This run uses the IHP SG13G2 PDK with a modified .lib file. The gates' delay, capacitance and power values were changed, so the results differ from those of the original IHP SG13G2. The other PDK files (.lef, .gds, wire RC) are unchanged.

### src/rtl/bram_fifo_ctrl_if.sv
// Bus bundle for bram_fifo_ctrl: push side, FWFT read stream, status and
// the block-RAM port A/B signals. Signal names keep the original port names.
interface bram_fifo_ctrl_if #(
  parameter int unsigned ADDR_W = 10
);
  logic              FLUSH;
  logic              WR_EN;
  logic [17:0]       WR_DATA;
  logic              FULL;
  logic              ALMOST_FULL;
  logic              OVF;
  logic              RD_VALID;
  logic              RD_READY;
  logic [17:0]       RD_DATA;
  logic [ADDR_W:0]   LEVEL;
  logic [ADDR_W-1:0] RAM_ADDRA;
  logic [15:0]       RAM_DIA;
  logic [1:0]        RAM_DIPA;
  logic              RAM_ENA;
  logic              RAM_WEA;
  logic [ADDR_W-1:0] RAM_ADDRB;
  logic              RAM_ENB;
  logic [15:0]       RAM_DOB;
  logic [1:0]        RAM_DOPB;

  // controller side
  modport slave (
    input  FLUSH, WR_EN, WR_DATA, RD_READY, RAM_DOB, RAM_DOPB,
    output FULL, ALMOST_FULL, OVF, RD_VALID, RD_DATA, LEVEL,
           RAM_ADDRA, RAM_DIA, RAM_DIPA, RAM_ENA, RAM_WEA, RAM_ADDRB, RAM_ENB
  );

  // producer / consumer / RAM side
  modport master (
    output FLUSH, WR_EN, WR_DATA, RD_READY, RAM_DOB, RAM_DOPB,
    input  FULL, ALMOST_FULL, OVF, RD_VALID, RD_DATA, LEVEL,
           RAM_ADDRA, RAM_DIA, RAM_DIPA, RAM_ENA, RAM_WEA, RAM_ADDRB, RAM_ENB
  );
endinterface

### src/rtl/bram_fifo_ctrl.sv
// Single-clock FIFO controller around a 2^ADDR_W x 18 dual-port block RAM.
// Port A is written on push; port B is read ahead into a 2-entry output
// buffer that presents a first-word-fall-through valid/ready stream.
module bram_fifo_ctrl #(
  parameter int unsigned ADDR_W       = 10,
  parameter int unsigned AFULL_THRESH = 1008
) (
  input  logic            CLK,
  input  logic            RST_N,
  bram_fifo_ctrl_if.slave bus
);

  localparam logic [ADDR_W:0] FULL_CNT = {1'b1, {ADDR_W{1'b0}}};
  localparam logic [ADDR_W:0] AFULL_CNT = (ADDR_W + 1)'(AFULL_THRESH);

  logic [ADDR_W-1:0] wptr, rptr;
  logic [ADDR_W:0]   mem_count, mem_count_nx;
  logic              inflight;
  logic [1:0]        ob_count, ob_count_nx;
  logic [17:0]       ob0, ob1;
  logic              full_q, afull_q, ovf_q;
  logic [ADDR_W:0]   level_q, level_nx;
  logic              push, pop, issue;
  logic [17:0]       cap_word;

  // Handshake decode and next-state counts; RST_N gating keeps the RAM
  // enables low for the whole reset, FLUSH drops any same-cycle push/issue.
  always_comb begin
    push         = bus.WR_EN & ~full_q & ~bus.FLUSH & RST_N;
    pop          = (ob_count != 2'd0) & bus.RD_READY;
    issue        = (mem_count != '0) & (((ob_count + 2'(inflight)) < 2'd2) | pop)
                   & ~bus.FLUSH & RST_N;
    mem_count_nx = mem_count + (ADDR_W + 1)'(push) - (ADDR_W + 1)'(issue);
    ob_count_nx  = ob_count + 2'(inflight) - 2'(pop);
    level_nx     = mem_count_nx + (ADDR_W + 1)'(issue) + (ADDR_W + 1)'(ob_count_nx);
    cap_word     = {bus.RAM_DOPB, bus.RAM_DOB};
  end

  // RAM pointers, stored-word count and read-in-flight flag.
  always_ff @(posedge CLK or negedge RST_N) begin
    if (!RST_N) begin
      wptr      <= '0;
      rptr      <= '0;
      mem_count <= '0;
      inflight  <= 1'b0;
    end else if (bus.FLUSH) begin
      wptr      <= '0;
      rptr      <= '0;
      mem_count <= '0;
      inflight  <= 1'b0;
    end else begin
      if (push)  wptr <= wptr + 1'b1;
      if (issue) rptr <= rptr + 1'b1;
      mem_count <= mem_count_nx;
      inflight  <= issue;
    end
  end

  // Two-entry output buffer; a capture landing with a pop goes behind the
  // surviving entry so stream order is kept.
  always_ff @(posedge CLK or negedge RST_N) begin
    if (!RST_N) begin
      ob0      <= '0;
      ob1      <= '0;
      ob_count <= 2'd0;
    end else if (bus.FLUSH) begin
      ob0      <= '0;
      ob1      <= '0;
      ob_count <= 2'd0;
    end else begin
      unique case ({inflight, pop})
        2'b01: ob0 <= ob1;
        2'b10: begin
          if (ob_count == 2'd0) ob0 <= cap_word;
          else                  ob1 <= cap_word;
        end
        2'b11: begin
          if (ob_count == 2'd1) begin
            ob0 <= cap_word;
          end else begin
            ob0 <= ob1;
            ob1 <= cap_word;
          end
        end
        default: ;
      endcase
      ob_count <= ob_count_nx;
    end
  end

  // Registered status reflecting the state after this edge.
  always_ff @(posedge CLK or negedge RST_N) begin
    if (!RST_N) begin
      full_q  <= 1'b0;
      afull_q <= 1'b0;
      ovf_q   <= 1'b0;
      level_q <= '0;
    end else if (bus.FLUSH) begin
      full_q  <= 1'b0;
      afull_q <= 1'b0;
      ovf_q   <= 1'b0;
      level_q <= '0;
    end else begin
      full_q  <= (mem_count_nx == FULL_CNT);
      afull_q <= (mem_count_nx >= AFULL_CNT);
      ovf_q   <= bus.WR_EN & full_q;
      level_q <= level_nx;
    end
  end

  assign bus.FULL        = full_q;
  assign bus.ALMOST_FULL = afull_q;
  assign bus.OVF         = ovf_q;
  assign bus.RD_VALID    = (ob_count != 2'd0);
  assign bus.RD_DATA     = ob0;
  assign bus.LEVEL       = level_q;
  assign bus.RAM_ADDRA   = wptr;
  assign bus.RAM_DIA     = bus.WR_DATA[15:0];
  assign bus.RAM_DIPA    = bus.WR_DATA[17:16];
  assign bus.RAM_ENA     = push;
  assign bus.RAM_WEA     = push;
  assign bus.RAM_ADDRB   = rptr;
  assign bus.RAM_ENB     = issue;

endmodule

### src/flat_wrapper.sv
// flat-port wrapper written by rule: the top's interface ports become plain ports
module bram_fifo_ctrl_flat 
#(
  parameter int unsigned ADDR_W       = 10,
  parameter int unsigned AFULL_THRESH = 1008
)
  (CLK, RST_N, bus_FLUSH, bus_WR_EN, bus_WR_DATA, bus_RD_READY, bus_RAM_DOB, bus_RAM_DOPB, bus_FULL, bus_ALMOST_FULL, bus_OVF, bus_RD_VALID, bus_RD_DATA, bus_LEVEL, bus_RAM_ADDRA, bus_RAM_DIA, bus_RAM_DIPA, bus_RAM_ENA, bus_RAM_WEA, bus_RAM_ADDRB, bus_RAM_ENB);
  bram_fifo_ctrl_if #(.ADDR_W(ADDR_W)) bus_i ();
  input  logic CLK;
  input  logic RST_N;
  input wire logic [$bits(bus_i.FLUSH)-1:0] bus_FLUSH;
  input wire logic [$bits(bus_i.WR_EN)-1:0] bus_WR_EN;
  input wire logic [$bits(bus_i.WR_DATA)-1:0] bus_WR_DATA;
  input wire logic [$bits(bus_i.RD_READY)-1:0] bus_RD_READY;
  input wire logic [$bits(bus_i.RAM_DOB)-1:0] bus_RAM_DOB;
  input wire logic [$bits(bus_i.RAM_DOPB)-1:0] bus_RAM_DOPB;
  output wire logic [$bits(bus_i.FULL)-1:0] bus_FULL;
  output wire logic [$bits(bus_i.ALMOST_FULL)-1:0] bus_ALMOST_FULL;
  output wire logic [$bits(bus_i.OVF)-1:0] bus_OVF;
  output wire logic [$bits(bus_i.RD_VALID)-1:0] bus_RD_VALID;
  output wire logic [$bits(bus_i.RD_DATA)-1:0] bus_RD_DATA;
  output wire logic [$bits(bus_i.LEVEL)-1:0] bus_LEVEL;
  output wire logic [$bits(bus_i.RAM_ADDRA)-1:0] bus_RAM_ADDRA;
  output wire logic [$bits(bus_i.RAM_DIA)-1:0] bus_RAM_DIA;
  output wire logic [$bits(bus_i.RAM_DIPA)-1:0] bus_RAM_DIPA;
  output wire logic [$bits(bus_i.RAM_ENA)-1:0] bus_RAM_ENA;
  output wire logic [$bits(bus_i.RAM_WEA)-1:0] bus_RAM_WEA;
  output wire logic [$bits(bus_i.RAM_ADDRB)-1:0] bus_RAM_ADDRB;
  output wire logic [$bits(bus_i.RAM_ENB)-1:0] bus_RAM_ENB;
  assign bus_i.FLUSH = bus_FLUSH;
  assign bus_i.WR_EN = bus_WR_EN;
  assign bus_i.WR_DATA = bus_WR_DATA;
  assign bus_i.RD_READY = bus_RD_READY;
  assign bus_i.RAM_DOB = bus_RAM_DOB;
  assign bus_i.RAM_DOPB = bus_RAM_DOPB;
  assign bus_FULL = bus_i.FULL;
  assign bus_ALMOST_FULL = bus_i.ALMOST_FULL;
  assign bus_OVF = bus_i.OVF;
  assign bus_RD_VALID = bus_i.RD_VALID;
  assign bus_RD_DATA = bus_i.RD_DATA;
  assign bus_LEVEL = bus_i.LEVEL;
  assign bus_RAM_ADDRA = bus_i.RAM_ADDRA;
  assign bus_RAM_DIA = bus_i.RAM_DIA;
  assign bus_RAM_DIPA = bus_i.RAM_DIPA;
  assign bus_RAM_ENA = bus_i.RAM_ENA;
  assign bus_RAM_WEA = bus_i.RAM_WEA;
  assign bus_RAM_ADDRB = bus_i.RAM_ADDRB;
  assign bus_RAM_ENB = bus_i.RAM_ENB;
  bram_fifo_ctrl #(.ADDR_W(ADDR_W), .AFULL_THRESH(AFULL_THRESH)) u_core (.CLK(CLK), .RST_N(RST_N), .bus(bus_i));
endmodule
### config.mk
export PLATFORM = ihp-sg13g2
export DESIGN_NAME = bram_fifo_ctrl_flat
export DESIGN_NICKNAME = d
export VERILOG_FILES = /design/src/rtl/bram_fifo_ctrl_if.sv /design/src/rtl/bram_fifo_ctrl.sv /design/src/flat_wrapper.sv
export SDC_FILE = /design/constraint.sdc
export NUM_CORES = 1
export LEC_CHECK = 0
export BUFFER_PORTS_ARGS = -buffer_cell sg13g2_buf_2
export CORE_ASPECT_RATIO = 1.2
export CORE_MARGIN = 25
export CORE_UTILIZATION = 31
export DETAILED_ROUTE_END_ITERATION = 10
export GPL_TIMING_DRIVEN = 0
export LIB_FILES = /design/modified/sg13g2_stdcell_typ_1p20V_25C.lib
export MAX_ROUTING_LAYER = Metal4
export PLACE_DENSITY = 0.53
export RECOVER_POWER = 50
export SYNTH_ARGS = -nofsm -noshare
export SYNTH_HDL_FRONTEND = slang
export SYNTH_SLANG_ARGS = --single-unit
### constraint.sdc
create_clock -name CLK -period 2.6 [get_ports CLK]
set_input_delay 0.39 -clock CLK [delete_from_list [all_inputs] [get_ports CLK]]
set_output_delay 0.39 -clock CLK [all_outputs]
set_load 0.03 [all_outputs]
### ihp-sg13g2_excerpts/config.mk
# Some lines of ihp-sg13g2/config.mk
# The design's config.mk overrides what is set with ?=.
export DONT_USE_CELLS += \
sg13g2_lgcp_1 \
sg13g2_sighold \
sg13g2_slgcp_1 \
sg13g2_dfrbp_2
export MIN_ROUTING_LAYER    ?= Metal2
export MAX_ROUTING_LAYER    ?= Metal5
### ihp-sg13g2_excerpts/tech.lef
# Some lines of ihp-sg13g2/lef/sg13g2_tech.lef
LAYER Metal2
  TYPE ROUTING ;
  DIRECTION VERTICAL ;
  PITCH 0.48 ;
  WIDTH 0.20 ;
END Metal2
LAYER Metal3
  TYPE ROUTING ;
  DIRECTION HORIZONTAL ;
  PITCH 0.42 ;
  WIDTH 0.20 ;
END Metal3
LAYER Metal4
  TYPE ROUTING ;
  DIRECTION VERTICAL ;
  PITCH 0.48 ;
  WIDTH 0.20 ;
END Metal4
LAYER Metal5
  TYPE ROUTING ;
  DIRECTION HORIZONTAL ;
  PITCH 0.42 ;
  WIDTH 0.20 ;
END Metal5
# Some lines of ihp-sg13g2/lef/sg13g2_stdcell.lef
SITE CoreSite
  CLASS CORE ;
  SIZE 0.48 BY 3.78 ;
END CoreSite
### ihp-sg13g2_excerpts/setRC.tcl
# Some lines of ihp-sg13g2/setRC.tcl
# Resistance in kohm and capacitance in pF, per um of wire. Final timing uses extracted values instead.
set_layer_rc -layer Metal2 -resistance 2.53519E-03 -capacitance 1.69121E-04
set_layer_rc -layer Metal3 -resistance 1.54329E-03 -capacitance 1.82832E-04
set_layer_rc -layer Metal4 -resistance 6.31424E-04 -capacitance 1.66454E-04
set_layer_rc -layer Metal5 -resistance 6.84051E-04 -capacitance 8.57431E-05
set_wire_rc -signal -resistance 2.07259E-03 -capacitance 1.73072E-04
set_wire_rc -clock -resistance 2.48603E-03 -capacitance 1.44812E-04
### ihp-sg13g2_excerpts/modified/cells.lib
/* Modified .lib (not the original IHP SG13G2 values) */
/* An excerpt, not the whole library; the values are the modified ones that the flow read. Cells:
   for some kinds of gate, the type with the most total area after synthesis (run 1). It also covers
   part of the worst setup path after synthesis (run 1). Delay tables are given for some arcs of
   that path, cut to the rows and columns near its slews and loads. Where several tables fit an
   arc's edges, the slowest sets its delay; tables that set no delay on this path are left out. The
   other tables are samples, cut to their first index points. Everything else is left out. */
/* /design/modified/sg13g2_stdcell_typ_1p20V_25C.lib (modified) */
library (sg13g2_stdcell_typ_1p20V_25C) {
  delay_model : table_lookup;
  capacitive_load_unit (1,pf);
  leakage_power_unit : "1pW";
  time_unit : "1ns";
  voltage_unit : "1V";
  nom_voltage : 1.2;
  power_lut_template (POWER_7x7ds1) {
    variable_1 : input_transition_time;
    variable_2 : total_output_net_capacitance;
  }
  lu_table_template (TIMING_DELAY_7x7ds1) {
    variable_1 : input_net_transition;
    variable_2 : total_output_net_capacitance;
  }
  power_lut_template (passive_POWER_7x1ds1) {
    variable_1 : input_transition_time;
  }
  cell (sg13g2_a21oi_1) {
    area : 9.072;
    cell_leakage_power : 119.056;
    pin (Y) {
      direction : "output";
      function : "!((A1*A2)+B1)";
      max_capacitance : 0.3;
      timing () {
        related_pin : "A1";
        timing_sense : negative_unate;
        timing_type : combinational;
        cell_rise (TIMING_DELAY_7x7ds1) {
          index_1 ("0.0186, 0.0966, 0.174");
          index_2 ("0.001, 0.0234, 0.039");
          values ( \
            "0.0356518, 0.135814, 0.204239", \
            "0.0552123, 0.160483, 0.22923", \
            "0.0659198, 0.181224, 0.250846" \
          );
        }
      }
    }
    pin (A1) {
      direction : "input";
      capacitance : 0.00280295;
    }
    pin (A2) {
      direction : "input";
      capacitance : 0.00283603;
    }
    pin (B1) {
      direction : "input";
      capacitance : 0.00267681;
    }
  }
  cell (sg13g2_and4_1) {
    area : 14.5152;
    cell_leakage_power : 154.947;
    pin (X) {
      direction : "output";
      function : "(A*B*C*D)";
      max_capacitance : 0.3;
      timing () {
        related_pin : "D";
        timing_sense : positive_unate;
        timing_type : combinational;
        cell_rise (TIMING_DELAY_7x7ds1) {
          index_1 ("0.0186, 0.0966");
          index_2 ("0.001, 0.0234, 0.039");
          values ( \
            "0.115925, 0.184687, 0.222475", \
            "0.139124, 0.208204, 0.245886" \
          );
        }
      }
    }
    pin (A) {
      direction : "input";
      capacitance : 0.00227498;
    }
    pin (B) {
      direction : "input";
      capacitance : 0.00239596;
    }
    pin (C) {
      direction : "input";
      capacitance : 0.00239154;
    }
    pin (D) {
      direction : "input";
      capacitance : 0.00239918;
    }
  }
  cell (sg13g2_buf_1) {
    area : 7.2576;
    cell_leakage_power : 83.8409;
    pin (X) {
      direction : "output";
      function : "A";
      max_capacitance : 0.3;
    }
    pin (A) {
      direction : "input";
      capacitance : 0.00201442;
    }
  }
  cell (sg13g2_buf_4) {
    area : 14.5152;
    pin (X) {
      direction : "output";
      function : "A";
      max_capacitance : 1.2;
      timing () {
        related_pin : "A";
        timing_sense : positive_unate;
        timing_type : combinational;
        cell_rise (TIMING_DELAY_7x7ds1) {
          index_1 ("0.0186, 0.0966, 0.174");
          index_2 ("0.001, 0.0936, 0.156");
          values ( \
            "0.0609419, 0.125966, 0.163825", \
            "0.0968033, 0.162844, 0.200506", \
            "0.122179, 0.190347, 0.227864" \
          );
        }
      }
    }
    pin (A) {
      direction : "input";
      capacitance : 0.00329491;
    }
  }
  cell (sg13g2_dfrbpq_1) {
    area : 48.9888;
    cell_leakage_power : 311.415;
    pin (Q) {
      direction : "output";
      function : "IQ";
      max_capacitance : 0.3;
      timing () {
        related_pin : "CLK";
        timing_sense : non_unate;
        timing_type : rising_edge;
        cell_rise (TIMING_DELAY_7x7ds1) {
          index_1 ("0.0186, 0.0966");
          index_2 ("0.001, 0.0234");
          values ( \
            "0.171943, 0.243712", \
            "0.213271, 0.285672" \
          );
        }
      }
    }
    pin (CLK) {
      direction : "input";
      capacitance : 0.00282507;
      internal_power () {
        rise_power (passive_POWER_7x1ds1) {
          index_1 ("0.0186, 0.0966");
          values ( \
            "0.0143608, 0.0138587" \
          );
        }
      }
    }
    pin (D) {
      direction : "input";
      capacitance : 0.00144801;
    }
    pin (RESET_B) {
      direction : "input";
      capacitance : 0.00518839;
    }
    ff (IQ,IQN) {
      clear : "RESET_B'";
      clocked_on : "CLK";
      next_state : "D";
    }
  }
  cell (sg13g2_inv_1) {
    area : 5.4432;
    cell_leakage_power : 61.1131;
    pin (Y) {
      direction : "output";
      function : "!(A)";
      max_capacitance : 0.3;
    }
    pin (A) {
      direction : "input";
      capacitance : 0.00260938;
    }
  }
  cell (sg13g2_inv_8) {
    area : 18.144;
    pin (Y) {
      direction : "output";
      function : "!(A)";
      max_capacitance : 2.4;
      timing () {
        related_pin : "A";
        timing_sense : negative_unate;
        timing_type : combinational;
        cell_rise (TIMING_DELAY_7x7ds1) {
          index_1 ("0.0186, 0.0966, 0.174");
          index_2 ("0.001, 0.1872, 0.312");
          values ( \
            "0.0220478, 0.114248, 0.172908", \
            "0.040567, 0.17147, 0.232504", \
            "0.0494145, 0.216895, 0.285017" \
          );
        }
      }
    }
    pin (A) {
      direction : "input";
      capacitance : 0.0204301;
    }
  }
  cell (sg13g2_mux2_1) {
    area : 18.144;
    cell_leakage_power : 142.877;
    pin (X) {
      direction : "output";
      function : "(!S*A0)+(S*A1)";
      max_capacitance : 0.3;
      timing () {
        related_pin : "A0";
        timing_sense : positive_unate;
        timing_type : combinational;
        cell_rise (TIMING_DELAY_7x7ds1) {
          index_1 ("0.0186, 0.0966, 0.174");
          index_2 ("0.001, 0.0234");
          values ( \
            "0.0894269, 0.169364", \
            "0.129626, 0.209939", \
            "0.156981, 0.238305" \
          );
        }
      }
      internal_power () {
        related_pin : "S";
        rise_power (POWER_7x7ds1) {
          index_1 ("0.0186, 0.0966, 0.174");
          index_2 ("0.001, 0.0234");
          values ( \
            "0.0104383, 0.010876", \
            "0.0103332, 0.0107487", \
            "0.0102974, 0.0106314" \
          );
        }
      }
    }
    pin (A0) {
      direction : "input";
      capacitance : 0.00236347;
    }
    pin (A1) {
      direction : "input";
      capacitance : 0.00245192;
    }
    pin (S) {
      direction : "input";
      capacitance : 0.00429276;
    }
  }
  cell (sg13g2_nand2_1) {
    area : 7.2576;
    cell_leakage_power : 56.0595;
    pin (Y) {
      direction : "output";
      function : "!(A*B)";
      max_capacitance : 0.3;
      internal_power () {
        related_pin : "B";
        rise_power (POWER_7x7ds1) {
          index_1 ("0.0186, 0.0966");
          index_2 ("0.001, 0.0234");
          values ( \
            "0.00210997, 0.00226955", \
            "0.00194495, 0.00212231" \
          );
        }
      }
    }
    pin (A) {
      direction : "input";
      capacitance : 0.00294365;
    }
    pin (B) {
      direction : "input";
      capacitance : 0.00303768;
    }
  }
  cell (sg13g2_nand4_1) {
    area : 10.8864;
    pin (Y) {
      direction : "output";
      function : "!(A*B*C*D)";
      max_capacitance : 0.3;
      timing () {
        related_pin : "D";
        timing_sense : negative_unate;
        timing_type : combinational;
        cell_fall (TIMING_DELAY_7x7ds1) {
          index_1 ("0.0186, 0.0966");
          index_2 ("0.001, 0.0234, 0.039");
          values ( \
            "0.108673, 0.341766, 0.502305", \
            "0.14252, 0.37988, 0.540892" \
          );
        }
      }
    }
    pin (A) {
      direction : "input";
      capacitance : 0.00292845;
    }
    pin (B) {
      direction : "input";
      capacitance : 0.00307055;
    }
    pin (C) {
      direction : "input";
      capacitance : 0.00308965;
    }
    pin (D) {
      direction : "input";
      capacitance : 0.00305933;
    }
  }
  cell (sg13g2_nor2_1) {
    area : 7.2576;
    cell_leakage_power : 60.5342;
    pin (Y) {
      direction : "output";
      function : "!(A+B)";
      max_capacitance : 0.3;
      timing () {
        related_pin : "B";
        timing_sense : negative_unate;
        timing_type : combinational;
        cell_rise (TIMING_DELAY_7x7ds1) {
          index_1 ("0.0186, 0.0966, 0.174");
          index_2 ("0.001, 0.0234");
          values ( \
            "0.0418236, 0.198103", \
            "0.0688156, 0.239762", \
            "0.0833956, 0.27901" \
          );
        }
      }
    }
    pin (A) {
      direction : "input";
      capacitance : 0.00237173;
    }
    pin (B) {
      direction : "input";
      capacitance : 0.00227687;
    }
  }
  cell (sg13g2_o21ai_1) {
    area : 9.072;
    cell_leakage_power : 84.8488;
    pin (Y) {
      direction : "output";
      function : "!((A1+A2)*B1)";
      max_capacitance : 0.3;
      timing () {
        related_pin : "A1";
        timing_sense : negative_unate;
        timing_type : combinational;
        cell_rise (TIMING_DELAY_7x7ds1) {
          index_1 ("0.0186, 0.0966");
          index_2 ("0.001, 0.0234");
          values ( \
            "0.0581521, 0.194555", \
            "0.082953, 0.222748" \
          );
        }
      }
    }
    pin (A1) {
      direction : "input";
      capacitance : 0.00273096;
    }
    pin (A2) {
      direction : "input";
      capacitance : 0.00270589;
    }
    pin (B1) {
      direction : "input";
      capacitance : 0.0025998;
    }
  }
  cell (sg13g2_or2_1) {
    area : 9.072;
    cell_leakage_power : 99.9586;
    pin (X) {
      direction : "output";
      function : "(A+B)";
      max_capacitance : 0.3;
      timing () {
        related_pin : "A";
        timing_sense : positive_unate;
        timing_type : combinational;
        cell_rise (TIMING_DELAY_7x7ds1) {
          index_1 ("0.0186, 0.0966");
          index_2 ("0.001, 0.0234, 0.039");
          values ( \
            "0.049039, 0.106437, 0.144223", \
            "0.0813714, 0.139224, 0.177057" \
          );
        }
      }
    }
    pin (A) {
      direction : "input";
      capacitance : 0.00269094;
    }
    pin (B) {
      direction : "input";
      capacitance : 0.00250386;
    }
  }
  cell (sg13g2_xnor2_1) {
    area : 14.5152;
    cell_leakage_power : 120.756;
    pin (Y) {
      direction : "output";
      function : "!(A^B)";
      max_capacitance : 0.3;
    }
    pin (A) {
      direction : "input";
      capacitance : 0.0053407;
    }
    pin (B) {
      direction : "input";
      capacitance : 0.00483389;
    }
  }
  cell (sg13g2_xor2_1) {
    area : 14.5152;
    pin (X) {
      direction : "output";
      function : "(A^B)";
      max_capacitance : 0.3;
      timing () {
        related_pin : "B";
        timing_sense : positive_unate;
        timing_type : combinational;
        when : "!A";
        cell_fall (TIMING_DELAY_7x7ds1) {
          index_1 ("0.0186, 0.0966, 0.174");
          index_2 ("0.001, 0.0234, 0.039");
          values ( \
            "0.0842031, 0.147551, 0.18415", \
            "0.116665, 0.181515, 0.218427", \
            "0.13877, 0.205252, 0.242606" \
          );
        }
      }
    }
    pin (A) {
      direction : "input";
      capacitance : 0.00545801;
    }
    pin (B) {
      direction : "input";
      capacitance : 0.00487883;
    }
  }
}
# results with the modified .lib
# Yosys cells after proc, flatten, opt, wreduce, memory -nomap -nowiden

Cells that the tools add are included.

Add/subtract/negate cells: 8
Multiply operators: 0
Divide/modulo/power cells: 0
Order comparisons: 2
Eq/ne operators: 8
Shift operators: 0
Multiplexer cells: 19
Bitwise gates (word level): 11
Reductions and logical operators: 9

Operators by type and width:

| kind                                                                 | number |
|---|---|
| two-way mux 18 bit                                                   | 6 |
| one-hot mux 18 bit (3 select lines)                                  | 1 |
| two-way mux 10 bit                                                   | 4 |
| one-hot mux 18 bit (2 select lines)                                  | 1 |
| adder 11 x 1 -> 11 bit                                               | 2 |
| two-way mux 11 bit                                                   | 2 |
| adder 10 x 1 -> 10 bit (second input constant)                       | 2 |
| adder 11 x 2 -> 11 bit                                               | 1 |
| == test 11 bit (second input constant)                               | 1 |
| greater-or-equal comparator 11 x 10 -> 1 bit (second input constant) | 1 |
| nonzero test 11 bit                                                  | 1 |
| subtractor 11 x 1 -> 11 bit                                          | 1 |
| bitwise AND 1 bit                                                    | 8 |
| inequality test 3 bit (second input constant)                        | 2 |
| nonzero test 2 bit                                                   | 3 |
| == test 2 x 1 -> 1 bit (second input constant)                       | 2 |
| == test 2 bit (second input constant)                                | 2 |
| two-way mux 1 bit                                                    | 4 |
| nonzero test 4 bit                                                   | 1 |
| inequality test 3 x 2 -> 1 bit (second input constant)               | 1 |
| AND reduction 3 bit                                                  | 1 |
| nonzero test 3 bit                                                   | 1 |
| adder 2 x 1 -> 2 bit                                                 | 1 |
| logical NOT 2 bit                                                    | 1 |
| 6 further kinds                                                      | 7 |

Flip-flop bits (word level): 84
Bits in latches: 0
Bits in writable memories: 0
Memory bits (read-only): 0
Bits of input ports: 41
Output and inout port bits: 74
Word-level logic and storage cells: 68
Memories kept: 0

# Longest topological paths before layout

Gate-level depths: netlist (run 1).

Word-level depth: 10
Depth in mapped cells: 14
Mapped depth without buffers: 9

# Worst setup path before layout (run 1)

No wires, ideal clock.

Kind: input -> register
Start point: input port bus_RD_READY
End point: register u_core.rptr[9], in the netlist u_core.bus.RAM_ADDRB[9]
Library setup time: 137 ps
Data arrival time: 1706 ps
Required time: 2463 ps
Setup slack: 757 ps
Cell stages on the path: 14
Buffers on the path: 5
Cell sequence: buf_8 nand2b_1 mux2_1 buf_4 nand3_1 buf_4 inv_8 and4_1 buf_2 and4_1 buf_4 nand4_1 xor2_1 nor2_1

Word-level cells in the longest chain between the ends: 6

RTL lines:

| what                           | RTL line             | text |
|---|---|---|
| start: declaration             | flat_wrapper.sv:14   | `input wire logic [$bits(bus_i.RD_READY)-1:0] bus_RD_READY;` |
| bitwise AND 1 bit              | bram_fifo_ctrl.sv:30 | `pop = (ob_count != 2'd0) & bus.RD_READY;` |
| OR 1 bit                       | bram_fifo_ctrl.sv:31 | `issue = (mem_count != '0) & (((ob_count + 2'(inflight)) < 2'd2) \| pop)` |
| bitwise AND 1 bit              | bram_fifo_ctrl.sv:31 |  |
| bitwise AND 1 bit (2 in a row) | bram_fifo_ctrl.sv:32 | `& ~bus.FLUSH & RST_N;` |
| net bus_RAM_ENB                | flat_wrapper.sv:29   | `output wire logic [$bits(bus_i.RAM_ENB)-1:0] bus_RAM_ENB;` |
| nonzero test 2 bit (no line)   | --                   |  |
| end signal: assignment         | bram_fifo_ctrl.sv:53 | `if (issue) rptr <= rptr + 1'b1;` |
| end: declaration               | bram_fifo_ctrl.sv:16 | `logic [ADDR_W-1:0] wptr, rptr;` |

The timed path passes the listed nets, and every way through them passes these cells.
A chain may end at the register's enable or synchronous reset.

# Final worst setup path (run 1)

Start point: input port RST_N
End point: register u_core.afull_q, in the netlist u_core.bus.ALMOST_FULL

Word-level cells in the longest chain between the ends: 5
Elaborated cells on any way between the ends: 6
Classes of those cells: 2 x add/sub; 1 x order compare; 1 x mux; 2 x bitwise

RTL lines:

| what                                           | RTL line              | text |
|---|---|---|
| start: declaration                             | flat_wrapper.sv:10    | `input logic RST_N;` |
| bitwise AND 1 bit                              | bram_fifo_ctrl.sv:29  | `push = bus.WR_EN & ~full_q & ~bus.FLUSH & RST_N;` |
| adder 11 x 1 -> 11 bit                         | bram_fifo_ctrl.sv:33  | `mem_count_nx = mem_count + (ADDR_W + 1)'(push) - (ADDR_W + 1)'(issue);` |
| subtractor 11 x 1 -> 11 bit *                  | bram_fifo_ctrl.sv:33  |  |
| greater-or-equal comparator 11 x 10 -> 1 bit * | bram_fifo_ctrl.sv:105 | `afull_q <= (mem_count_nx >= AFULL_CNT);` |
| two-way mux 1 bit *                            | bram_fifo_ctrl.sv:98  | `end else if (bus.FLUSH) begin` |
| end signal: assignment                         | bram_fifo_ctrl.sv:105 |  |
| end: declaration                               | bram_fifo_ctrl.sv:21  | `logic full_q, afull_q, ovf_q;` |

Mark *: on every way between the ends. The rest lies on a longest branch, timed or not.

# The excerpt's cells in the synthesized netlist (run 1)

Cells by type:

| library cell     | number | area (sq um) |
|---|---|---|
| dfrbpq_1         | 84     | 4115.1 |
| nand2_1          | 95     | 689.5 |
| mux2_1           | 24     | 435.5 |
| nor2_1           | 43     | 312.1 |
| buf_1            | 40     | 290.3 |
| xnor2_1          | 19     | 275.8 |
| xor2_1           | 19     | 275.8 |
| a21oi_1          | 30     | 272.2 |
| o21ai_1          | 29     | 263.1 |
| buf_4            | 9      | 130.6 |
| nand4_1          | 10     | 108.9 |
| inv_1            | 11     | 59.9 |
| and4_1           | 4      | 58.1 |
| or2_1            | 5      | 45.4 |
| inv_8            | 1      | 18.1 |
| other types (22) | 99     | 1115.6 |
| total            | 522    | 8465.7 |

# Cell delays on the worst setup path before layout (run 1)

No wires, ideal clock.

Kind: input -> register
Input arrival: 0.3900 ns

Arcs:

| library cell | timing arc | transitions | slew at the input (ns) | fanout | output load (pF) | arc delay (ns) |
|---|---|---|---|---|---|---|
| buf_8        | A->X       | rise->rise  | 0.0000                 | 9      | 0.0222           | 0.0474 |
| nand2b_1     | A_N->Y     | rise->rise  | 0.0204                 | 1      | 0.0024           | 0.0746 |
| mux2_1       | A0->X      | rise->rise  | 0.0338                 | 1      | 0.0034           | 0.1060 |
| buf_4        | A->X       | rise->rise  | 0.0385                 | 9      | 0.0263           | 0.0879 |
| nand3_1      | B->Y       | rise->fall  | 0.0377                 | 1      | 0.0032           | 0.0955 |
| buf_4        | A->X       | fall->fall  | 0.0712                 | 4      | 0.0309           | 0.0934 |
| inv_8        | A->Y       | fall->rise  | 0.0341                 | 9      | 0.0551           | 0.0548 |
| and4_1       | D->X       | rise->rise  | 0.0510                 | 1      | 0.0024           | 0.1298 |
| buf_2        | A->X       | rise->rise  | 0.0333                 | 4      | 0.0136           | 0.0710 |
| and4_1       | D->X       | rise->rise  | 0.0344                 | 1      | 0.0034           | 0.1281 |
| buf_4        | A->X       | rise->rise  | 0.0369                 | 4      | 0.0144           | 0.0788 |
| nand4_1      | D->Y       | rise->fall  | 0.0280                 | 1      | 0.0048           | 0.1524 |
| xor2_1       | B->X       | fall->fall  | 0.1544                 | 1      | 0.0022           | 0.1368 |
| nor2_1       | B->Y       | fall->rise  | 0.0608                 | 1      | 0.0014           | 0.0596 |

Data arrival time: 1.7060 ns
Required time: 2.4631 ns
Setup slack: 0.7571 ns

# results with the modified .lib
==> flow_summary.ini, run 1 <==
[run_status]
outcome = complete, but fails checks
violations = fanout limit

[timing]
hold_slack_ns = 0.302
tightestPinTransition_ns = 0.377
drv_fanout = 1
finalSetupViolations = 0
worst_slack_ns = 0.293
slew_headroom_pct = 85.0
finalCritPeriodShare_pct = 88.7
min_period_ns = 2.31
finClkSkew_ns = 0.00783
maxSlewViolCount = 0
rsz0062_at_grt = false
fmax_ghz = 0.433
finalHoldViolCount = 0

[placement]
dpl_cell_area_sq_um = 9620
port-buffer-count = 94
hpwl_mm = 15.4
gp_congestion = 0.671
pre_cts_slack_ns = 0.0304

[final_layout]
area_delta_synth_final_pct = 22.2
antenna_cells = 0
drive_above_1_share_pct = 14.4
multi_input_area_sq_um = 3690
nets = 717
fill_cells = 1736
final_core_utilization_pct = 38.8
register_area_sq_um = 4120
fin_area_sq_um = 10300

[cts]
insertion_delay_ns = 0.24
cts_buffers = 17
cts.repair.resized = 0
cts_buffer_depth = 2
clkSlewWorstSetupHoldPaths_ns = 0.02
clock-sinks = 84
post-cts-setup-buffers = 0
root_buffer = buf_8
ctsHoldBuffers = 0
cts_tree = done
cts_max_level = 4

[floorplanning]
ios = 115
tap_cells = 0
die_h_um = 231
start_util_pct = 31.7
core_area_sq_um = 26700
die-area_sq_um = 46400
die_x_um = 201
num_rows = 47

[job]
drv_cap = 0

[yosys]
ys.flop_type = dfrbpq_1
syn_nets = 563
synth_largest_area_cell = dfrbpq_1
avgSynthCellArea_sq_um = 16.2
yosysWarnings = 1
synth_most_common_cell = nand2_1
synth.cell_area_sq_um = 8470
yosysSeqAreaShare_pct = 48.6
ys_ff_latch = 84
synth_top_cell_area_share_pct = 48.6
synthTopCellsByArea = dfrbpq_1, nand2_1, mux2_1, nor2_1, buf_1
synth_cell_types = 37
synth_commonest_cells = nand2_1, dfrbpq_1, nor2_1, buf_1, a21oi_1
netlist_instances = 522

[power_and_ir_drop]
power_mw = 4.78
p_int_mw = 3.89
power.share.sequential_pct = 52.3
p_leak_nw = 675
cellPowerDensity_nw_per_um2 = 462
clkPwrFrac_pct = 31.1
p_sw_mw = 0.890
vdd.ir_drop.worst_uv = 11700
power_frac_comb_pct = 16.5
swShare_pct = 18.6

[worst_setup_path]
critical_path.startpoint_type = input pin
crit_buf_inv = 6
path_cells = buf_2 > buf_1 > buf_1 > nor2b_2 > buf_4 > nand4_1 > nor3_2 > buf_4 > buf_1 > a22oi_1 > xnor2_1 > nor2b_1 > nand4_1 > nand2b_1
slowest_stage = nand4_1
crit_required_ns = 2.69
cp-end-kind = flip-flop
crit_fanout = 8
worstPathArrival_ns = 2.40
crit_path_max_incr_delay_ns = 0.25
cp_top_family = simple AND/OR/NAND/NOR gates
path_class = in -> reg
cp_common_cell = buf_1

[global_route]
grt_pass1_wl_mm = 28.5
overflow = 0
grt_use_metal3_pct = 9.17
use_metal2_pct = 13.1
busiest_layer = Metal2
grt_use_metal4_pct = 0.0744
antenna_found_initial = 0
grt_start_max_net_pins = 17
track_usage_pct = 7.57
grt_pass1_vias = 4133

[drt]
vias = 4002
vias_per_cell = 5.83
wire_per_inst_um = 27.6
detail_route.first_pass.iterations = 5
first_iter_violations = 180
ant_nets = 0
route.detailed.drc = 0
routed_wirelength_mm = 18.9

[min_path]
hold_path_class = reg -> reg
tightest hold or removal path, cell delays in order (launching register included):
cell and delay [ns]:
dfrbpq_1 0.19, nand2_1 0.04, o21ai_1 0.03
registers in the layout, indices dropped and copies added, names as in the netlist, 2 cells and up:
register	flops
u_core.bus.RD_DATA	18
u_core.bus.LEVEL	11
u_core.ob1	18
u_core.bus.RAM_ADDRA	10
u_core.bus.RAM_ADDRB	10
u_core.ob_count	2
u_core.mem_count	11
per-layer routing:
metal   wire length (um)  part of all wire [%]
Metal2              9710                    51
Metal3              8780                    46
Metal4               456                   2.4
Metal5                 0                     0
cells by family after synthesis:
logic type             share of synthesized area (%)
flip-flops                                      48.6
multiplexers                                    5.14
AO/OA/AOI/OAI                                   8.12
AND/OR/NAND/NOR                                 23.8
XOR/XNOR                                        6.52
buffers and inverters                           7.84
cell usage in the layout, fill, tap and decap left out:
cell type | netlist | final
nor3_2 | 2 | 2
o21ai_1 | 29 | 29
a21o_1 | 4 | 4
dfrbpq_1 | 84 | 84
inv_1 | 11 | 23
nand3_1 | 20 | 20
and3_1 | 2 | 2
nand2_2 | 1 | 1
nor4_1 | 3 | 3
buf_4 | 9 | 9
buf_8 | 5 | 6
nor2_2 | 2 | 2
nor2b_1 | 11 | 11
xnor2_1 | 19 | 19
nor2_1 | 43 | 43
xor2_1 | 19 | 19
nor2b_2 | 2 | 2
and2_1 | 6 | 6
buf_16 | 0 | 16
nand2b_1 | 5 | 5
nand4_1 | 10 | 10
a22oi_1 | 8 | 8
a21oi_1 | 30 | 30
nand2_1 | 95 | 95
inv_8 | 1 | 1
nor4_2 | 3 | 3
inv_4 | 1 | 1
buf_2 | 4 | 53
or3_1 | 1 | 1
nand3b_1 | 4 | 4
and2_2 | 1 | 1
nor3_1 | 11 | 11
mux2_1 | 24 | 24
nand2b_2 | 2 | 2
and4_1 | 4 | 4
a221oi_1 | 1 | 1
or2_1 | 5 | 5
buf_1 | 40 | 126
final cells by class:
class / instances / share of cell area, %
repair buffers: 135 / 10.3
plain buffers: 58 / 5.56
multi-input cells: 367 / 35.6
clock inverters: 12 / 0.631
flip-flops and latches: 84 / 39.8
inverters: 13 / 0.859
clock buffers: 17 / 7.24
stage by stage:
step | cells | TNS (ns)
global placement | 616 | -6.37
floorplan | 522 | 0
global route | 686 | 0
detailed placement | 657 | 0
CTS | 686 | 0
finish | 686 | 0
power groups by stage:
stage / Combinational [mW] / Clock, mW / Sequential (mW)
floorplan: 0.498 / 0 / 2.57
global placement: 0.780 / 0 / 2.52
detailed placement: 0.808 / 0 / 2.52
CTS: 0.812 / 1.51 / 2.50
global route: 0.864 / 1.56 / 2.51
finish: 0.789 / 1.49 / 2.50
worst paths after layout:
path | end | cells after the start | startpoint | slack (ns)
max | u_core.bus.ALMOST_FULL$_DFF_PN0_ | 14 | RST_N | 0.29
min | u_core.bus.RD_DATA[2]$_DFFE_PN0P_ | 2 | u_core.bus.RD_DATA[2]$_DFFE_PN0P_ | 0.30
max reg2reg | u_core.bus.RAM_ADDRB[9]$_DFFE_PN0P_ | 15 | u_core.ob_count[0]$_DFF_PN0_ | 0.53
min reg2reg | u_core.bus.RD_DATA[2]$_DFFE_PN0P_ | 2 | u_core.bus.RD_DATA[2]$_DFFE_PN0P_ | 0.30
max in group asynchronous | u_core.bus.RAM_ADDRB[6]$_DFFE_PN0P_ | 5 | RST_N | 1.46
min in group asynchronous | u_core.ob1[9]$_DFFE_PN0P_ | 3 | RST_N | 0.62
Power figures use the tool's default switching activity.
==> run 2, diff against run 1 <==
--- a/config.mk
+++ b/config.mk
@@ -13,7 +13,7 @@
 export GPL_TIMING_DRIVEN = 0
 export LIB_FILES = /design/modified/sg13g2_stdcell_typ_1p20V_25C.lib
 export MAX_ROUTING_LAYER = Metal4
-export PLACE_DENSITY = 0.53
+export PLACE_DENSITY = 0.54
 export RECOVER_POWER = 50
 export SYNTH_ARGS = -nofsm -noshare
 export SYNTH_HDL_FRONTEND = slang
==> constraint.sdc (replaced) <==
create_clock -name CLK -period 1.85 [get_ports CLK]
set_input_delay 0.2775 -clock CLK [delete_from_list [all_inputs] [get_ports CLK]]
set_output_delay 0.2775 -clock CLK [all_outputs]
set_load 0.03 [all_outputs]
# results with the modified .lib
==> run 2 against run 1 <==
  * Largest power group unchanged
  * The flow still finishes with violations (fanout limit)
  * Worst setup slack got worse by 0.19 ns
  * Critical path type is now reg -> reg
  * Combinational power increased by 60%
  * Sequential power increased by 41%
==> flow_summary.ini, run 2 (synthesized netlist as in run 1, its figures left out) <==
[min_path]
hold_path_class = in -> reg

[floorplanning]
die_x_um = 201
die_h_um = 231
die-area_sq_um = 46400
tap_cells = 0
ios = 115
num_rows = 47
core_area_sq_um = 26700
start_util_pct = 31.7

[final_layout]
final_core_utilization_pct = 40.1
final_common_cell = buf_1
drive_above_1_share_pct = 17.9
antenna_cells = 0
final_cell_mix = buf_1, nand2_1, dfrbpq_1
nets = 747
area_delta_synth_final_pct = 26.3

[drt]
vias_per_cell = 5.76
ant_nets = 0
route.detailed.drc = 0
routed_wirelength_mm = 19.6
first_iter_violations = 182
vias = 4125
wire_per_inst_um = 27.3
detail_route.first_pass.iterations = 4

[timing]
tightestPinTransition_ns = 0.269
slew_headroom_pct = 89.3
finalCritPeriodShare_pct = 94.6
fmax_ghz = 0.571
finClkSkew_ns = 0.0198
drv_fanout = 1
min_period_ns = 1.75
finalHoldViolCount = 0
maxSlewViolCount = 0
worst_slack_ns = 0.0999
finalSetupViolations = 0

[power_and_ir_drop]
power_frac_comb_pct = 18.3
clkPwrFrac_pct = 30.6
p_int_mw = 5.58
vdd.ir_drop.worst_uv = 17700
power_mw = 6.89
p_sw_mw = 1.30
p_leak_nw = 668
swShare_pct = 19.0
power.share.sequential_pct = 51.1
cellPowerDensity_nw_per_um2 = 644

[worst_setup_path]
crit_path_max_incr_delay_ns = 0.18
slowest_stage = dfrbpq_1
worstPathArrival_ns = 1.86
cp_top_family = simple AND/OR/NAND/NOR gates
crit_buf_inv = 6
path_cells = buf_4 > or2_1 > mux2_2 > buf_8 > nand3_1 > buf_4 > inv_8 > buf_8 > and4_2 > and4_1 > buf_4 > nand4_1 > xor2_1 > nor2_1
crit_required_ns = 1.96
critical_path.startpoint_type = flip-flop
cp-end-kind = flip-flop
path_class = reg -> reg
cp_common_cell = buf_4
crit_fanout = 8

[cts]
cts_tree = done
clkSlewWorstSetupHoldPaths_ns = 0.02
cts_max_level = 4
insertion_delay_ns = 0.25
clock-sinks = 84
cts_buffers = 17
cts_buffer_depth = 2
ctsHoldBuffers = 0
root_buffer = buf_8

[placement]
pre_cts_slack_ns = -0.644
port-buffer-count = 94
hpwl_mm = 15.4
gp_congestion = 0.674

[global_route]
grt_pass1_vias = 4126
antenna_found_initial = 0
track_usage_pct = 7.67
grt_pass1_wl_mm = 28.9
overflow = 0
grt_start_max_net_pins = 17

[job]
drv_cap = 0

[run_status]
outcome = complete, but fails checks
violations = fanout limit
==> run 2: cell count changes in the layout (fill, tap and decap cells not counted), sizes merged <==
cell	change
buf	+30
==> run 2: layer usage <==
metal	GRT usage, %	share of wire, %	vias up	wire length (um)
Metal1	-	-	2169	-
Metal2	14.0	54	1868	10600
Metal3	8.68	44	88	8580
Metal4	0.102	2.0	0	391
Metal5	-	0	-	0
==> run 2: tightest hold or removal path, cell delays in order <==
cell and delay [ns]:
buf_2 0.05, nand2_1 0.04, a21oi_1 0.04
==> run 2: power by group through the flow <==
stage | sequential (mW) | combinational [mW] | clock (mW)
2_1_floorplan | 3.62 | 0.700 | 0
3_3_place_gp | 3.54 | 1.10 | 0
3_5_place_dp | 3.54 | 1.14 | 0
4_1_cts | 3.52 | 1.19 | 2.14
5_1_grt | 3.53 | 1.37 | 2.24
6_report | 3.52 | 1.26 | 2.11
==> run 2: path summary, 6_finish.rpt <==
check | to | depth (start not counted) | slack [ns] | from
min in group asynchronous | u_core.mem_count[4]$_DFF_PN0_ | 1 | 0.26 | RST_N
min | u_core.ob1[12]$_DFFE_PN0P_ | 3 | 0.20 | bus_RAM_DOB[12]
max reg2reg | u_core.bus.RAM_ADDRB[9]$_DFFE_PN0P_ | 14 | 0.1 | u_core.ob_count[1]$_DFF_PN0_
min reg2reg | u_core.bus.RD_DATA[15]$_DFFE_PN0P_ | 2 | 0.30 | u_core.bus.RD_DATA[15]$_DFFE_PN0P_
max | u_core.bus.RAM_ADDRB[9]$_DFFE_PN0P_ | 14 | 0.1 | u_core.ob_count[1]$_DFF_PN0_
max in group asynchronous | u_core.bus.RAM_ADDRB[5]$_DFFE_PN0P_ | 4 | 0.98 | RST_N
==> run 2: timing repair <==
item | CTS | global route
endpoints found under the hold margin | 0 | 0
setup endpoints to repair | 24 | 21
setup buffers | 12 | 22
gates resized for setup | 9 | 22
pin swaps | 9 | 22
==> run 2: through the flow <==
step                      instances  TNS (ns)  instance area [sq um]  hold slack, ns
after floorplan                 522         0                   8470           0.294
after global placement          616    -29.84                   9320           0.295
after detailed placement        655    -11.62                   9600           0.300
after CTS                       694         0                  10500           0.194
after global routing            716   -0.0234                  10700           0.146
final                           716         0                  10700           0.202
==> run 2: cell type report <==
class | count | area, sq um
Sequential cell | 84 | 4120
Multi-Input combinational cell | 367 | 3750
Timing Repair Buffer | 167 | 1380
Fill cell | 1698 | 16000
Inverter | 13 | 88.9
Clock inverter | 12 | 65.3
Buffer | 56 | 537
Clock buffer | 17 | 749
==> run 3, diff against run 2 <==
--- a/config.mk
+++ b/config.mk
@@ -7,7 +7,7 @@
 export LEC_CHECK = 0
 export BUFFER_PORTS_ARGS = -buffer_cell sg13g2_buf_2
 export CORE_ASPECT_RATIO = 1.2
-export CORE_MARGIN = 25
+export CORE_MARGIN = 30
 export CORE_UTILIZATION = 31
 export DETAILED_ROUTE_END_ITERATION = 10
 export GPL_TIMING_DRIVEN = 0
==> constraint.sdc (replaced) <==
create_clock -name CLK -period 1.85 [get_ports CLK]
set_input_delay 0 -clock CLK [delete_from_list [all_inputs] [get_ports CLK]]
set_output_delay 0 -clock CLK [all_outputs]
set_load 0.03 [all_outputs]
# results with the modified .lib
==> run 3 against run 2 <==
  * The flow still finishes with violations (fanout limit)
  * Sequential share of layout area is 0.86 points lower
  * Via count is 3.1% higher
  * Final cell count is 1.5% higher
  * Final area is 2.3% higher
  * Wire length is 4.2% higher
  * Global-route usage is 0.31 points lower
  * Critical path type unchanged
  * Maximum frequency is 1.8% lower
  * Register-to-register slack worse by 0.03 ns
  * Utilization is 0.93 points higher
==> flow_summary.ini, run 3 (synthesized netlist as in run 1, its figures left out) <==
[timing]
fmax_ghz = 0.561
hold_slack_ns = 0.00335
finClkSkew_ns = 0.00173
drv_fanout = 1
tns_ns = 0
min_period_ns = 1.78
maxSlewViolCount = 0
slew_headroom_pct = 86.3
finalCritPeriodShare_pct = 96.4
finalSetupViolations = 0
finalHoldViolCount = 0
tightestPinTransition_ns = 0.343

[power_and_ir_drop]
p_leak_nw = 664
cellPowerDensity_nw_per_um2 = 627
vdd.ir_drop.worst_uv = 15400

[global_route]
grt_start_max_net_pins = 17
antenna_found_initial = 0
grt_pass1_vias = 4246
overflow = 0
grt_pass1_wl_mm = 30.3
track_usage_pct = 7.36

[drt]
vias_per_cell = 5.85
routed_wirelength_mm = 20.4
ant_nets = 0
detail_route.first_pass.iterations = 6
wire_per_inst_um = 28.0
route.detailed.drc = 0
first_iter_violations = 202
vias = 4254

[worst_setup_path]
worstPathArrival_ns = 1.87
critical_path.startpoint_type = flip-flop
cp_common_cell = nand3_1
reg2reg_slack_ns = 0.07
crit_required_ns = 1.93
cp-end-kind = flip-flop
path_class = reg -> reg
cp_top_family = simple AND/OR/NAND/NOR gates
crit_path_max_incr_delay_ns = 0.29
crit_buf_inv = 4
path_cells = nor3_1 > nand3_1 > buf_2 > nand3_1 > buf_4 > buf_1 > a22oi_1 > and4_1 > buf_8 > nor2b_1 > xnor2_1 > nor2_1
crit_fanout = 7
slowest_stage = nor3_1

[final_layout]
final_common_cell = buf_1
drive_above_1_share_pct = 16.9
fin_area_sq_um = 10900
area_delta_synth_final_pct = 29.3
antenna_cells = 0
nets = 758
final_cell_mix = buf_1, nand2_1, dfrbpq_1
fill_cells = 1680

[floorplanning]
num_rows = 47
die_x_um = 211
core_area_sq_um = 26700
tap_cells = 0
die-area_sq_um = 50800
start_util_pct = 31.7
ios = 115
die_h_um = 241

[placement]
port-buffer-count = 94
dpl_cell_area_sq_um = 9610
gp_congestion = 0.724
hpwl_mm = 16.0

[cts]
cts_buffers = 17
clkSlewWorstSetupHoldPaths_ns = 0.02
cts_buffer_depth = 2
clock-sinks = 84
cts_tree = done
cts_max_level = 4
root_buffer = buf_8
insertion_delay_ns = 0.24

[run_status]
outcome = complete, but fails checks
violations = fanout limit

[min_path]
hold_path_class = in -> async

[job]
drv_cap = 0
==> run 3: cell types whose count changed in the layout (fill, tap and decap cells not counted), moves of 2 or more <==
cell           before  now
dlygate4sd3_1       0   19
buf_1             142  137
buf_4              10    7
buf_2              64   62
buf_8               8   10
nor2b_1             9   11
nor2b_2             4    2
==> run 3: final timing paths <==
check | start | to | cells after the start
worst max-delay path | u_core.mem_count[4]$_DFF_PN0_ | u_core.bus.LEVEL[7]$_DFF_PN0_ | 12
min in group CLK | bus_FLUSH | u_core.bus.RAM_ADDRA[6]$_DFFE_PN0P_ | 4
worst max register to register | u_core.mem_count[4]$_DFF_PN0_ | u_core.bus.LEVEL[7]$_DFF_PN0_ | 12
max in group asynchronous | RST_N | u_core.bus.RAM_ADDRB[4]$_DFFE_PN0P_ | 4
worst min-delay path | RST_N | u_core.mem_count[4]$_DFF_PN0_ | 1
worst min register to register | u_core.bus.RD_DATA[5]$_DFFE_PN0P_ | u_core.bus.RD_DATA[5]$_DFFE_PN0P_ | 2
==> run 3: where the power goes <==
part / switching, mW / internal (mW)
sequential: 0.0483 / 3.47
clock: 0.591 / 1.51
combinational: 0.661 / 0.582
==> run 3: worst reg2reg max path, stage delays in order, from the launching register on <==
cell and delay, ns:
dfrbpq_1 0.24, nor3_1 0.29, nand3_1 0.19, buf_2 0.10, nand3_1 0.05, buf_4 0.09
buf_1 0.08, a22oi_1 0.12, and4_1 0.12, buf_8 0.07, nor2b_1 0.09, xnor2_1 0.09
nor2_1 0.10
==> run 3: what timing repair did <==
action | CTS | global route
endpoints found under the setup margin | 17 | 18
cloned | 0 | 0
setup buffers | 10 | 16
hold buffers | 19 | 0
endpoints found under the hold margin | 19 | 0
pin swaps | 7 | 13
gates resized for setup | 11 | 18
==> run 3: metrics by stage <==
step                cells  worst slack, ns  power [mW]  util, %
floorplan             522            0.151        4.32        -
global placement      616           -0.753        4.64     34.9
detailed placement    656           -0.535        4.69     36.0
CTS                   713          0.00265        6.88     40.6
global route          727          -0.0304        7.09     41.0
finish                727           0.0669        6.86     41.0
==> run 3: area by class of cell <==
class	count	area, sq um	area share [%]
sequential	84	4120	37.7
multi-input combinational	367	3740	34.1
timing repair buffer	178	1620	14.8
clock buffer	17	749	6.85
buffer	56	561	5.12
inverter	13	88.9	0.812
clock inverter	12	65.3	0.597
==> run 3: routing by layer <==
metal	global-route usage, %	vias to the layer above	wire (um)
Metal1	-	2191	-
Metal2	13.2	1952	10600
Metal3	8.57	111	9230
Metal4	0.0257	0	579
Metal5	-	-	0
